==> config.mk <==
export PLATFORM = ihp-sg13g2
export DESIGN_NAME = camera_frame_reader
export DESIGN_NICKNAME = d
export VERILOG_FILES = /design/src/rtl/camera_frame_reader.sv
export SDC_FILE = /design/constraint.sdc
export NUM_CORES = 1
export LEC_CHECK = 0
export ABC_AREA = 1
export BUFFER_PORTS_ARGS = -buffer_cell sg13g2_buf_1
export CAP_MARGIN = 20
export CORE_MARGIN = 24
export CORE_UTILIZATION = 44
export DETAILED_ROUTE_END_ITERATION = 10
export HOLD_SLACK_MARGIN = 0.06
export PLACE_DENSITY = 0.71
export SLEW_MARGIN = 20
export SYNTH_ARGS = -nofsm -noshare
export SYNTH_HDL_FRONTEND = slang
export SYNTH_SLANG_ARGS = --single-unit
==> constraint.sdc <==
create_clock -name HCLK -period 1.53 [get_ports HCLK]
set_input_delay 0.153 -clock HCLK [delete_from_list [all_inputs] [get_ports HCLK]]
set_output_delay 0.153 -clock HCLK [all_outputs]
set_load 0.005 [all_outputs]
==> src/rtl/camera_frame_reader.sv <==
// HCLK-side frame reader: requests a capture over a four-phase DATA_VALID/DATA_READY
// handshake, then streams the frame buffer out as RGB565 pixels on a valid/ready port.
module camera_frame_reader #(
    parameter int FRAME_PIXELS = 76800,
    parameter int ADDR_W       = 17,
    parameter int SYNC_STAGES  = 2
) (
    input  logic              HCLK,
    input  logic              HRESETn,
    input  logic              START,
    output logic              DATA_VALID,
    input  logic              DATA_READY,
    output logic [ADDR_W-1:0] DualRAM_RADDR,
    input  logic [31:0]       DualRAM_RDATA,
    output logic [15:0]       PIX_DATA,
    output logic              PIX_VALID,
    input  logic              PIX_READY,
    output logic              PIX_LAST,
    output logic              BUSY,
    output logic              DONE
);

    localparam logic [ADDR_W-1:0] LAST_IDX = ADDR_W'(FRAME_PIXELS - 1);

    typedef enum logic [1:0] {S_IDLE, S_REQ, S_REL, S_STREAM} state_t;

    state_t                  state_q;
    logic [SYNC_STAGES-1:0]  sync_q;
    logic                    rdy_s;
    logic                    dv_q;
    logic [ADDR_W-1:0]       rd_idx_q;
    logic [ADDR_W-1:0]       out_idx_q;
    logic                    rd_all_q;
    logic                    in_flight_q;
    logic [1:0]              cnt_q;
    logic [15:0]             head_q;
    logic [15:0]             skid_q;
    logic                    pop;
    logic                    push;
    logic                    issue;
    logic                    last_out;
    logic [2:0]              occ;
    logic                    unused_rdata_hi;

    assign unused_rdata_hi = ^DualRAM_RDATA[31:16];

    always_ff @(posedge HCLK or negedge HRESETn) begin
        if (!HRESETn) begin
            sync_q <= '0;
        end else begin
            sync_q <= {sync_q[SYNC_STAGES-2:0], DATA_READY};
        end
    end
    assign rdy_s = sync_q[SYNC_STAGES-1];

    assign PIX_VALID     = (cnt_q != 2'd0);
    assign PIX_DATA      = head_q;
    assign last_out      = (out_idx_q == LAST_IDX);
    assign PIX_LAST      = PIX_VALID & last_out;
    assign pop           = PIX_VALID & PIX_READY;
    assign DONE          = pop & last_out;
    assign push          = in_flight_q;
    assign BUSY          = (state_q != S_IDLE);
    assign DATA_VALID    = dv_q;
    assign DualRAM_RADDR = rd_idx_q;

    // A pop implies cnt_q >= 1, so occupancy never underflows.
    assign occ   = 3'(cnt_q) + 3'(in_flight_q) - 3'(pop);
    assign issue = (state_q == S_STREAM) && !rd_all_q && (occ < 3'd2);

    always_ff @(posedge HCLK or negedge HRESETn) begin
        if (!HRESETn) begin
            state_q     <= S_IDLE;
            dv_q        <= 1'b0;
            rd_idx_q    <= '0;
            out_idx_q   <= '0;
            rd_all_q    <= 1'b0;
            in_flight_q <= 1'b0;
            cnt_q       <= 2'd0;
            head_q      <= '0;
            skid_q      <= '0;
        end else begin
            case (state_q)
                S_IDLE: begin
                    if (START) begin
                        state_q  <= S_REQ;
                        dv_q     <= 1'b1;
                        rd_idx_q <= '0;
                    end
                end
                S_REQ: begin
                    if (rdy_s) begin
                        state_q <= S_REL;
                        dv_q    <= 1'b0;
                    end
                end
                S_REL: begin
                    // Camera has released the buffer; RAM contents are now stable.
                    if (!rdy_s) begin
                        state_q   <= S_STREAM;
                        rd_idx_q  <= '0;
                        out_idx_q <= '0;
                        rd_all_q  <= 1'b0;
                    end
                end
                default: begin
                    if (DONE) begin
                        state_q <= S_IDLE;
                    end
                end
            endcase

            // The last index is held rather than incremented so the counter never wraps.
            if (issue) begin
                if (rd_idx_q == LAST_IDX) begin
                    rd_all_q <= 1'b1;
                end else begin
                    rd_idx_q <= rd_idx_q + 1'b1;
                end
            end
            in_flight_q <= issue;

            if (pop && !last_out) begin
                out_idx_q <= out_idx_q + 1'b1;
            end

            case (cnt_q)
                2'd0: begin
                    if (push) begin
                        head_q <= DualRAM_RDATA[15:0];
                        cnt_q  <= 2'd1;
                    end
                end
                2'd1: begin
                    if (push && pop) begin
                        head_q <= DualRAM_RDATA[15:0];
                    end else if (pop) begin
                        cnt_q <= 2'd0;
                    end else if (push) begin
                        skid_q <= DualRAM_RDATA[15:0];
                        cnt_q  <= 2'd2;
                    end
                end
                default: begin
                    if (pop) begin
                        head_q <= skid_q;
                        if (push) begin
                            skid_q <= DualRAM_RDATA[15:0];
                        end else begin
                            cnt_q <= 2'd1;
                        end
                    end
                end
            endcase
        end
    end

endmodule

== Word-level counts from Yosys, hierarchy flattened ==
Cells that the tools add are included.
Word-level totals
  input bits: 37
  bits in registers: 75
  word-level logic and storage cells: 92
Cells by class
  eq/ne operators: 16
  mux-type cells: 36
  order comparisons: 1
  add/sub/neg operators: 4
  reductions and logical operators: 21
  bitwise logic cells: 4
Operators with widths (count)
  17-bit two-way mux: 7
  16-bit two-way mux: 7
  16-bit one-hot mux with 2 select lines: 2
  17-bit by 1-bit adder with 17-bit output, second input constant: 2
  17-bit == test, second input constant: 2
  17-bit one-hot mux with 2 select lines: 1
  2-bit two-way mux: 10
  2-bit != test, second input constant: 7
  2-bit nonzero test: 5
  4-bit AND reduction: 2
  1-bit two-way mux: 6
  2-bit one-hot mux with 3 select lines: 1
  3-bit AND reduction: 2
  5-bit AND reduction: 1
  2-bit by 1-bit == test with 1-bit output, second input constant: 2
  2-bit == test, second input constant: 2
  1-bit logical AND: 4
  2-bit logical NOT: 2
  2-bit one-hot mux with 2 select lines: 1
  4-bit nonzero test: 1
  2-bit by 1-bit adder with 3-bit output: 1
  1-bit AND: 3
  3-bit by 2-bit < comparator with 1-bit output, second input constant: 1
  3-bit by 1-bit != test with 1-bit output, second input constant: 1
  other kinds (8): 9

== Longest topological paths before layout ==
Gate-level depths: netlist (run 1).
  depth in word-level cells: 6
  depth in mapped cells: 14
  mapped depth without buffers: 14

== Worst setup path before layout (run 1) ==
OpenSTA, ideal clock, no wires.
  kind: flip-flop to flip-flop
  start: reg rd_idx_q[0] (netlist: DualRAM_RADDR[0])
  end: reg rd_idx_q[15] (netlist: DualRAM_RADDR[15])
  path slack: 99 ps
  buffers on the path: 0
  arrival: 1311 ps
  required time: 1410 ps
  stages on the path, launching flop included: 15
  cells stage by stage: dfrbpq_1 > nand3_1 > nor2b_2 > nand2_2 > nor2b_2 > nand2_1 > nor2b_2 > nand2_1 > nor2_2 > nand3_1 > nor2_2 > nand2_2 > nor2_1 > nor2_1 > nor2b_1
Between the ends
  longest elaborated chain between the ends: 3
  elaborated cells between the ends (all ways): 4
  classes of those cells: 1 x add/sub; 1 x eq/ne; 2 x mux
RTL lines
  start: declaration: line 31  | logic [ADDR_W-1:0] rd_idx_q;
  start signal: assignment: line 118  | rd_idx_q <= rd_idx_q + 1'b1;
  17-bit by 1-bit adder with 17-bit output or 17-bit == test (tied branches): line 118, 115
  17-bit two-way mux *: line 115  | if (rd_idx_q == LAST_IDX) begin
  17-bit two-way mux *: line 114  | if (issue) begin
Mark *: on every way between the ends. The rest lies on a longest branch, timed or not.
A chain may end at the register's enable or synchronous reset.

== Worst setup path in the final report (run 1) ==
  start: reg out_idx_q[1]
  end: out DONE
Between the ends
  longest elaborated chain between the ends: 2
RTL lines
  start: declaration: line 32  | logic [ADDR_W-1:0] out_idx_q;
  start signal: assignment: line 124  | out_idx_q <= out_idx_q + 1'b1;
  17-bit == test: line 58  | assign last_out = (out_idx_q == LAST_IDX);
  1-bit AND: line 61  | assign DONE = pop & last_out;
  end: declaration: line 20  | output logic DONE
No other way between the ends.

==> metrics, run 1 <==
power density over cell area=829.8 nW/um^2; area of all sequential standard cells=3678 um^2; Post-route DRC=0; Initial Utilization=0.4601; normalized max-slew margin=0.8973; busiest grt layer=Metal2; setup repair after global routing missed its margin=true; leakage power=427.8 nW; floorplan die height=170.2 um; number of clock sinks=75; clock slew at the register clock pins of the worst setup and hold paths=0.03 ns; shortest clock period the worst path allows after layout=1.556 ns; cell count after synthesis=402; worst hold-check path type=in -> async; minimum setup slack after placement=0.02994 ns; net count reported at finish=601; commonest non-fill, non-tap cell in the layout=sg13g2_buf_1; number of different library cells in the post-synthesis netlist=29; Post-synth top flop=sg13g2_dfrbpq_1; final-layout setup total negative slack=-0.02573 ns; Clk Latency, worst-skew pair=0.33 ns; count of final hold-check violations=0; Power Total=6.859 mW; HPWL after detailed placement=9123 um; initial drt markers=146; final number of setup-violating endpoints=1; tap cell count=0; commonest cells after routing, fill and taps aside=sg13g2_buf_1 (126), sg13g2_dfrbpq_1 (73), sg13g2_nand2_1 (65), sg13g2_o21ai_1 (54), sg13g2_inv_1 (53); area delta synth->final=25.75%; Metal3 capacity usage during global routing=0.09407; number of detailed-routing iterations run before antenna repair=4; standard cell core area=14290 um^2; wire per inst=22.11 um; IO Port Bufs=58; endpoint required time on the critical path=1.38 ns; slew at the pin closest to its max-slew limit=0.2576 ns; share of post-route cells with drive strength above 1=0.1093; fin crit share=1.017; routability congestion estimate=0.5219; mean instance size in the synthesized netlist=16.35 um^2; dominant cell type by area after synthesis=sg13g2_dfrbpq_1; endpoint kind of the worst setup timing path=output pin; Cells after DPL=495; share of Yosys cell area claimed by the top area cell type=0.5590; area of combinational cells with multiple inputs=2527 um^2; number of routed nets with antenna violations=0; Min Hold Slack=0.09228 ns; number of placement rows=31; die outline width=170.2 um; overall die area=28980 um^2; total overflow reported by the global router=0; Layout Skew=0.003906 ns; maximum number of pins on one net before global-route repair=17; number of standard cells in the layout, taps in and fillers out=567; arrival time of data at the critical path endpoint=1.40 ns; register area share after synthesis=0.5590; Slew Limit Fails=0; H-tree depth=4; status=finished with violations; maximum clock frequency=642.8 MHz; synthesis warning total=1; post-synth design cell area=6574 um^2; antenna violations before repair=0; Metal2 Resource Use GR=0.1508; CTS tree=done; startpoint type of the worst setup path=register; antenna diode count=0; wire length of the first global-routing pass=20170 um; worst voltage drop across the vdd grid=14.73 mV; maximum fanout count along the critical path=2; max-fanout violation count=1; Bufs on Longest Clock Path=2; top post-synthesis cells by area=sg13g2_dfrbpq_1 (56%), sg13g2_nand2_1 (7.7%), sg13g2_o21ai_1 (7.5%), sg13g2_mux2_1 (4.4%), sg13g2_inv_1 (4.1%); count of filler cells inserted in the layout=750; vias post-DR=3184; slack of the critical path=-0.02573 ns; total global routing track utilization=0.06014; Vias/cell=5.616; Max Cap Viol=0; I/O pin cnt=75; Setup CP Type=reg -> out; root buffer selected by CTS=sg13g2_buf_4; number of CTS-inserted buffers=17; Metal4 capacity usage during global routing=0.002183; vias in the first global route=3307; violations in the final reports=fanout limit, setup timing; aggregate routed wire length=12530 um; flops & latches, synth=75; syn nets=439
## final timing paths
check,end,from,cells past startpoint,slack (ns)
setup / recovery,DONE,out_idx_q[1],8,-0.03
hold / removal,DualRAM_RADDR[15],HRESETn,1,0.09
setup reg to reg,out_idx_q[16],out_idx_q[1],11,0.05
hold reg to reg,sync_q[1],sync_q[0],0,0.20
max in group asynchronous,PIX_DATA[5],HRESETn,3,0.97
min in group HCLK,cnt_q[1],PIX_READY,4,0.12
## timing repair
| item | in CTS | in global routing |
|---|---|---|
| resized for setup | 10 | 18 |
| hold buffers | 18 | 0 |
| endpoints found under the setup margin | 2 | 32 |
| hold endpoints to repair | 18 | 0 |
| setup buffers | 35 | 9 |
| pin swaps | 6 | 13 |
| cloned | 0 | 0 |
## cells by family (layout without fill, tap and decap cells)
family | after synthesis | in the layout | share of synthesized area
AOI/OAI and AO/OA | 84 | 84 | 0.1206
muxes | 16 | 16 | 0.04416
buffers and inverters | 67 | 232 | 0.06404
xor gates and xnor gates | 9 | 9 | 0.01987
and+or+nand+nor | 151 | 151 | 0.1924
DFF | 75 | 75 | 0.5590
## through the flow
| step | utilization | cell area, um^2 |
|---|---|---|
| 6_report | 0.5786 | 8266 |
| 5_1_grt | 0.5786 | 8266 |
| 4_1_cts | 0.5748 | 8212 |
| 3_5_place_dp | 0.5066 | 7238 |
| 3_3_place_gp | 0.5066 | 7238 |
| 2_1_floorplan | - | 6574 |
## per-layer routing
layer / vias up / wire length (um)
Metal1: 1709 / -
Metal2: 1417 / 6834
Metal3: 58 / 5388
Metal4: 0 / 310
Metal5: - / 0
## critical path, cell delays in order, from the launching register on
cell and delay (ns):
sg13g2_dfrbpq_1 0.19, sg13g2_nand2_2 0.07, sg13g2_nor3_2 0.10, sg13g2_nand4_1 0.16, sg13g2_nor3_2 0.12, sg13g2_nand3_1 0.11
sg13g2_buf_1 0.12, sg13g2_nor3_2 0.09, sg13g2_buf_2 0.11
## cell type report
class	instances	area share
clock buffers	17	0.04741
multi-input cells	260	0.3058
inverters	53	0.03687
clock inverters	5	0.003292
repair buffers	157	0.1618
flip-flops and latches	75	0.4449
## cell usage after synthesis, types with 4 or more instances
cell / number
sg13g2_mux2_1: 16
sg13g2_nand4_1: 6
sg13g2_nand2_1: 70
sg13g2_nand2_2: 4
sg13g2_a21oi_1: 17
sg13g2_inv_1: 49
sg13g2_o21ai_1: 54
sg13g2_nand2b_1: 6
sg13g2_a22oi_1: 10
sg13g2_dfrbpq_1: 75
sg13g2_nand3_1: 15
sg13g2_nor3_1: 5
sg13g2_buf_1: 11
sg13g2_xnor2_1: 6
sg13g2_nor2_1: 27
## state kept, by name, summed over array words and instances (netlist names)
name / cells
PIX_DATA: 16
out_idx_q: 17
rd_all_q: 1
DualRAM_RADDR: 17
cnt_q: 2
DATA_VALID: 1
sync_q: 2
in_flight_q: 1
skid_q: 16
state_q: 2
## where the power goes
part / internal [mW] / switching (mW) / total (mW)
registers: 3.59 / 0.249 / 3.84
clock network: 0.797 / 0.521 / 1.32
logic: 0.802 / 0.901 / 1.70
Note: power is estimated with default switching activity, not from simulation.
==> run 2: changes to the inputs <==
==> constraint.sdc (replaced) <==
create_clock -name HCLK -period 1.6 [get_ports HCLK]
set_input_delay 0.16 -clock HCLK [delete_from_list [all_inputs] [get_ports HCLK]]
set_output_delay 0.16 -clock HCLK [all_outputs]
set_load 0.005 [all_outputs]
==> run 2 against run 1 <==
Effect of this change: the run ends with fanout limit unresolved; cell count is 2.6% lower; worst hold slack improved by 0.0071 ns; sequential power is 4% lower; largest cell class unchanged.
==> metrics, run 2 (same netlist as run 1, synthesis figures left out) <==
commonest cells after routing, fill and taps aside=sg13g2_buf_1 (116), sg13g2_dfrbpq_1 (72), sg13g2_nand2_1 (68), sg13g2_inv_1 (54), sg13g2_o21ai_1 (54) (was sg13g2_buf_1 (126), sg13g2_dfrbpq_1 (73), sg13g2_nand2_1 (65), sg13g2_o21ai_1 (54), sg13g2_inv_1 (53)); number of placement rows=31 (unchanged); number of routed nets with antenna violations=0 (unchanged); H-tree depth=4 (unchanged); overall die area=28980 um^2 (unchanged); Bufs on Longest Clock Path=2 (unchanged); final-layout setup total negative slack=0 ns (was -0.02573 ns); Slew Limit Fails=0 (unchanged); Placed Area=7205 um^2 (was 7238 um^2); cell area after layout=8125 um^2 (was 8266 um^2); Post-route DRC=0 (unchanged); clock slew at the register clock pins of the worst setup and hold paths=0.03 ns (about the same); vias in the first global route=3215 (was 3307); violations in the final reports=fanout limit (was fanout limit, setup timing); power density over cell area=799.4 nW/um^2 (was 829.8 nW/um^2); final number of setup-violating endpoints=0 (was 1); Setup CP Type=reg -> reg (was reg -> out); number of clock sinks=75 (unchanged); area delta synth->final=23.60% (was 25.75%); vias post-DR=3133 (was 3184); tap cell count=0 (unchanged); busiest grt layer=Metal2 (unchanged); Util after Layout=0.5687 (was 0.5786); wire per inst=21.87 um (was 22.11 um); area of combinational cells with multiple inputs=2504 um^2 (was 2527 um^2); Metal4 capacity usage during global routing=0.0004679 (was 0.002183); Metal2 Resource Use GR=0.1472 (was 0.1508); antenna diode count=0 (unchanged); setup repair after global routing missed its margin=true (unchanged); worst voltage drop across the vdd grid=8.646 mV (was 14.73 mV); maximum number of pins on one net before global-route repair=17 (unchanged); area of all sequential standard cells=3680 um^2 (was 3678 um^2); slew at the pin closest to its max-slew limit=0.3137 ns (was 0.2576 ns); leakage power=429.3 nW (was 427.8 nW); count of final hold-check violations=0 (unchanged); maximum fanout count along the critical path=4 (was 2); status=finished with violations (unchanged); CTS tree=done (unchanged); worst hold-check path type=in -> async (unchanged); Layout Skew=0.004191 ns (was 0.003906 ns); Clk Latency, worst-skew pair=0.33 ns (about the same); HPWL after detailed placement=9011 um (was 9123 um); endpoint kind of the worst setup timing path=register (was output pin); wire length of the first global-routing pass=19530 um (was 20170 um); standard cell core area=14290 um^2 (unchanged); total overflow reported by the global router=0 (unchanged); startpoint type of the worst setup path=register (unchanged); maximum clock frequency=642.2 MHz; fin crit share=0.9733; share of post-route cells with drive strength above 1=0.09239 (was 0.1093); commonest non-fill, non-tap cell in the layout=sg13g2_buf_1 (unchanged); total global routing track utilization=0.05853 (was 0.06014); IO Port Bufs=58 (unchanged); Vias/cell=5.676 (was 5.616); Initial Utilization=0.4601 (unchanged); initial drt markers=146 (unchanged); number of detailed-routing iterations run before antenna repair=4 (unchanged); Max Cap Viol=0 (unchanged); number of cell instances on the worst register-to-register path=11 (unchanged); number of CTS-inserted buffers=17 (unchanged); max-fanout violation count=1 (unchanged); die outline width=170.2 um (unchanged); shortest clock period the worst path allows after layout=1.557 ns; root buffer selected by CTS=sg13g2_buf_4 (unchanged); I/O pin cnt=75 (unchanged); floorplan die height=170.2 um (unchanged); routability congestion estimate=0.5181 (was 0.5219); Metal3 capacity usage during global routing=0.09250 (was 0.09407); arrival time of data at the critical path endpoint=1.77 ns (was 1.40 ns); net count reported at finish=586 (was 601); count of filler cells inserted in the layout=776 (was 750); antenna violations before repair=0 (unchanged); normalized max-slew margin=0.8749 (was 0.8973); endpoint required time on the critical path=1.81 ns (was 1.38 ns); aggregate routed wire length=12070 um (was 12530 um)
[run 2: cell count changes in the layout (fill, tap and decap cells not counted), sizes merged]
cell  previous run  this run
buf            156       141
[run 2: worst max-delay path: stages (launching register included)]
cell and delay (ns):
sg13g2_dfrbpq_2 0.19, sg13g2_nand2_2 0.06, sg13g2_nor3_2 0.10, sg13g2_nand4_1 0.17
sg13g2_nor3_2 0.13, sg13g2_buf_2 0.12, sg13g2_nand4_1 0.20, sg13g2_nor3_2 0.19
sg13g2_nand2_1 0.10, sg13g2_nor2_2 0.07, sg13g2_nor2_1 0.04, sg13g2_nor2_1 0.05
[run 2: per-stage QoR]
step	hold WS [ns]	power (mW)	cells	setup WS, ns
after global routing	0.09175	6.856	552	-0.06888
final	0.09942	6.495	552	0.04275
after detailed placement	0.1892	5.169	490	0.06167
after CTS	0.09350	6.484	540	-0.01873
after global placement	0.1866	5.098	490	0.1460
after floorplan	0.1836	4.637	402	0.1689
[run 2: final timing paths]
kind | from | to | slack, ns
setup / recovery | out_idx_q[1] | out_idx_q[15] | 0.04
hold / removal | HRESETn | DualRAM_RADDR[15] | 0.1
setup reg to reg | out_idx_q[1] | out_idx_q[15] | 0.04
hold reg to reg | sync_q[0] | sync_q[1] | 0.20
max in group asynchronous | HRESETn | skid_q[10] | 1.06
min in group HCLK | PIX_READY | cnt_q[1] | 0.11
[run 2: layout make-up]
type                       instances  area share
multi-input combinational        260      0.3082
timing repair buffer             142      0.1501
clock inverter                     5    0.003350
clock buffer                      17     0.04824
inverter                          53     0.03729
sequential                        75      0.4529
[run 2: power by group]
| group | internal, mW | switching, mW |
|---|---|---|
| clock network | 0.762 | 0.484 |
| logic | 0.730 | 0.841 |
| registers | 3.44 | 0.241 |
| total | 4.93 | 1.57 |
[run 2: metal layers]
metal   vias to the layer above  wire (um)
Metal5                        -          4
Metal4                        2        289
Metal3                       73       5284
Metal2                     1382       6491
Metal1                     1676          -
[run 2: timing repair]
action                     CTS  global route
hold buffers                18             0
setup buffers               11            12
pin swaps                    6            12
gates resized for setup      3            10
setup endpoints to repair    2            28
hold endpoints to repair    18             0
==> run 3: changes to the inputs <==
--- a/config.mk
+++ b/config.mk
@@ -9,10 +9,10 @@
 export BUFFER_PORTS_ARGS = -buffer_cell sg13g2_buf_1
 export CAP_MARGIN = 20
 export CORE_MARGIN = 24
-export CORE_UTILIZATION = 44
+export CORE_UTILIZATION = 40
 export DETAILED_ROUTE_END_ITERATION = 10
 export HOLD_SLACK_MARGIN = 0.06
-export PLACE_DENSITY = 0.71
+export PLACE_DENSITY = 0.65
 export SLEW_MARGIN = 20
 export SYNTH_ARGS = -nofsm -noshare
 export SYNTH_HDL_FRONTEND = slang
==> run 3 against run 2 <==
Effect of this change: the flow still finishes with violations (fanout limit); die area increased by 7.1%; via count decreased by 0.61%; critical endpoint is now out_idx_q[7]; final area decreased by 0.42%.
==> metrics, run 3 (same netlist as run 1, synthesis figures left out) <==
status=finished with violations (unchanged); violations in the final reports=fanout limit (unchanged); count of final hold-check violations=0 (unchanged); max-fanout violation count=1 (unchanged); H-tree depth=4 (unchanged); number of cell instances on the worst register-to-register path=13 (was 11); Bufs on Longest Clock Path=2 (unchanged); sequential fraction of design power=0.564 (was 0.566); IO Port Bufs=58 (unchanged); area delta synth->final=23.07% (was 23.60%); antenna diode count=0 (unchanged); number of placement rows=33 (was 31); combinational group share of total power=0.243 (was 0.242); vias post-DR=3114 (was 3133); critical path buffer and inverter count=4 (was 1); number of CTS-inserted buffers=17 (unchanged); wire per inst=22.00 um (was 21.87 um); Top delay family on crit path=simple AND/OR/NAND/NOR gates (unchanged); floorplan die height=176.2 um (was 170.2 um); Clk Latency, worst-skew pair=0.33 ns (about the same); clock slew at the register clock pins of the worst setup and hold paths=0.03 ns (about the same); slew at the pin closest to its max-slew limit=0.2922 ns (was 0.3137 ns); standard cell core area=15990 um^2 (was 14290 um^2); maximum fanout count along the critical path=4 (unchanged); Util after Layout=0.5061 (was 0.5687); total overflow reported by the global router=0 (unchanged); startpoint type of the worst setup path=register (unchanged); Post-route DRC=0 (unchanged); endpoint required time on the critical path=1.80 ns (was 1.81 ns); share of post-route cells with drive strength above 1=0.09945 (was 0.09239); CP max-delay cell=sg13g2_dfrbpq_2 (was sg13g2_nand4_1); commonest non-fill, non-tap cell in the layout=sg13g2_buf_1 (unchanged); proportion of power drawn by the clock network=0.194 (was 0.192); tap cell count=0 (unchanged); normalized max-slew margin=0.8834 (was 0.8749); overall die area=31040 um^2 (was 28980 um^2); commonest cells after routing, fill and taps aside=sg13g2_buf_1 (106), sg13g2_dfrbpq_1 (73), sg13g2_nand2_1 (68), sg13g2_inv_1 (54), sg13g2_o21ai_1 (54) (was sg13g2_buf_1 (116), sg13g2_dfrbpq_1 (72), sg13g2_nand2_1 (68), sg13g2_inv_1 (54), sg13g2_o21ai_1 (54)); maximum clock frequency=639.6 MHz (was 642.2 MHz); wire length of the first global-routing pass=19250 um (was 19530 um); sw frac=0.2418 (was 0.2413); aggregate routed wire length=11940 um (was 12070 um); Slew Limit Fails=0 (unchanged); cell area after layout=8090 um^2 (was 8125 um^2); leakage power=533.0 nW (was 429.3 nW); final number of setup-violating endpoints=0 (unchanged); worst voltage drop across the vdd grid=11.02 mV (was 8.646 mV); routability congestion estimate=0.5046 (was 0.5181); I/O pin cnt=75 (unchanged); CTS tree=done (unchanged); setup slack on the worst flop-to-flop path=0.04 ns (about the same); die outline width=176.2 um (was 170.2 um); net count reported at finish=577 (was 586); Setup CP Type=reg -> reg (unchanged); vias in the first global route=3162 (was 3215); endpoint kind of the worst setup timing path=register (unchanged); HPWL after detailed placement=8981 um (was 9011 um); Vias/cell=5.735 (was 5.676); arrival time of data at the critical path endpoint=1.76 ns (was 1.77 ns); shortest clock period the worst path allows after layout=1.564 ns (was 1.557 ns); setup repair after global routing missed its margin=true (unchanged); Cell Chain, Critical Path=nand2_2 -> nor3_2 -> nand4_1 -> nor3_2 -> nand3_1 -> buf_1 -> buf_1 -> nand2_2 -> inv_4 -> nor2_2 -> buf_2 -> a21oi_2 -> o21ai_1 (was nand2_2 -> nor3_2 -> nand4_1 -> nor3_2 -> buf_2 -> nand4_1 -> nor3_2 -> nand2_1 -> nor2_2 -> nor2_1 -> nor2_1); number of routed nets with antenna violations=0 (unchanged); number of detailed-routing iterations run before antenna repair=4 (unchanged); initial drt markers=117 (was 146); Max Cap Viol=0 (unchanged); CP peak stage delay=0.20 ns (about the same); Critical Path Source=out_idx_q[0] (was out_idx_q[1]); Crit Reg-Reg Startpoint=out_idx_q[0] (was out_idx_q[1]); total global routing track utilization=0.05386 (was 0.05853); endpoint of the most critical register-to-register path=out_idx_q[7] (was out_idx_q[15]); Layout Skew=0.003067 ns (was 0.004191 ns); reported net switching power=1.575 mW (was 1.567 mW); worst hold-check path type=in -> async (unchanged); Initial Utilization=0.4112 (was 0.4601); power density over cell area=805.1 nW/um^2 (was 799.4 nW/um^2); antenna violations before repair=0 (unchanged); maximum number of pins on one net before global-route repair=17 (unchanged); root buffer selected by CTS=sg13g2_buf_4 (unchanged); internal power component=4.938 mW (was 4.927 mW); Placed Area=7174 um^2 (was 7205 um^2); number of clock sinks=75 (unchanged); fin crit share=0.9772 (was 0.9733)
## run 3: cell types whose count changed in the layout (fill, tap and decap cells not counted), sizes merged
cell and change:
buf -9
## run 3: metrics by stage
step	worst slack [ns]	TNS, ns	instances	total power [mW]	hold slack [ns]
5_1_grt	-0.06193	-0.4493	543	6.888	0.1045
3_5_place_dp	0.07480	0	486	5.184	0.1884
3_3_place_gp	0.1396	0	486	5.116	0.1840
6_report	0.03641	0	543	6.514	0.1042
4_1_cts	0.008708	0	527	6.493	0.1052
2_1_floorplan	0.1689	0	402	4.637	0.1836
## run 3: worst max path at each step
| stage | slack, ns | endpoint | depth (start not counted) |
|---|---|---|---|
| after floorplan | 0.17 | DualRAM_RADDR[15] | 14 |
| after global placement | 0.14 | out_idx_q[15] | 10 |
| after detailed placement | 0.07 | out_idx_q[15] | 10 |
| after CTS | 0.009 | DONE | 7 |
| after global routing | -0.06 | out_idx_q[7] | 13 |
| final | 0.04 | out_idx_q[7] | 13 |
## run 3: area by class of cell
class	count	area [um^2]
clock inverter	5	27.22
inverter	53	303.0
timing repair buffer	133	1174
sequential	75	3678
multi-input combinational	260	2517
clock buffer	17	391.9
fill	940	7896
## run 3: routing by layer
layer	track usage	routed length [um]
Metal2	0.1346	6547
Metal5	0	0
Metal3	0.08619	5205
Metal4	0	192
## run 3: worst reg2reg max path, stage by stage (launching register included)
cell	delay, ns
sg13g2_dfrbpq_2	0.20
sg13g2_nand2_2	0.07
sg13g2_nor3_2	0.11
sg13g2_nand4_1	0.16
sg13g2_nor3_2	0.12
sg13g2_nand3_1	0.14
sg13g2_buf_1	0.11
sg13g2_buf_1	0.07
sg13g2_nand2_2	0.06
sg13g2_inv_4	0.04
sg13g2_nor2_2	0.09
sg13g2_buf_2	0.12
sg13g2_a21oi_2	0.04
sg13g2_o21ai_1	0.11
## run 3: timing repair
action | in CTS | in global routing
pin swaps | 3 | 13
gates resized for setup | 2 | 17
hold buffers | 18 | 0
setup endpoints to repair | 2 | 29
setup buffers | 2 | 16
endpoints found under the hold margin | 18 | 0
## run 3: power by group through the flow
stage	Combinational [mW]	Sequential, mW	Clock, mW
CTS	1.52	3.67	1.30
global placement	1.44	3.68	0
finish	1.58	3.67	1.26
detailed placement	1.49	3.70	0
floorplan	0.976	3.66	0
global route	1.78	3.73	1.38
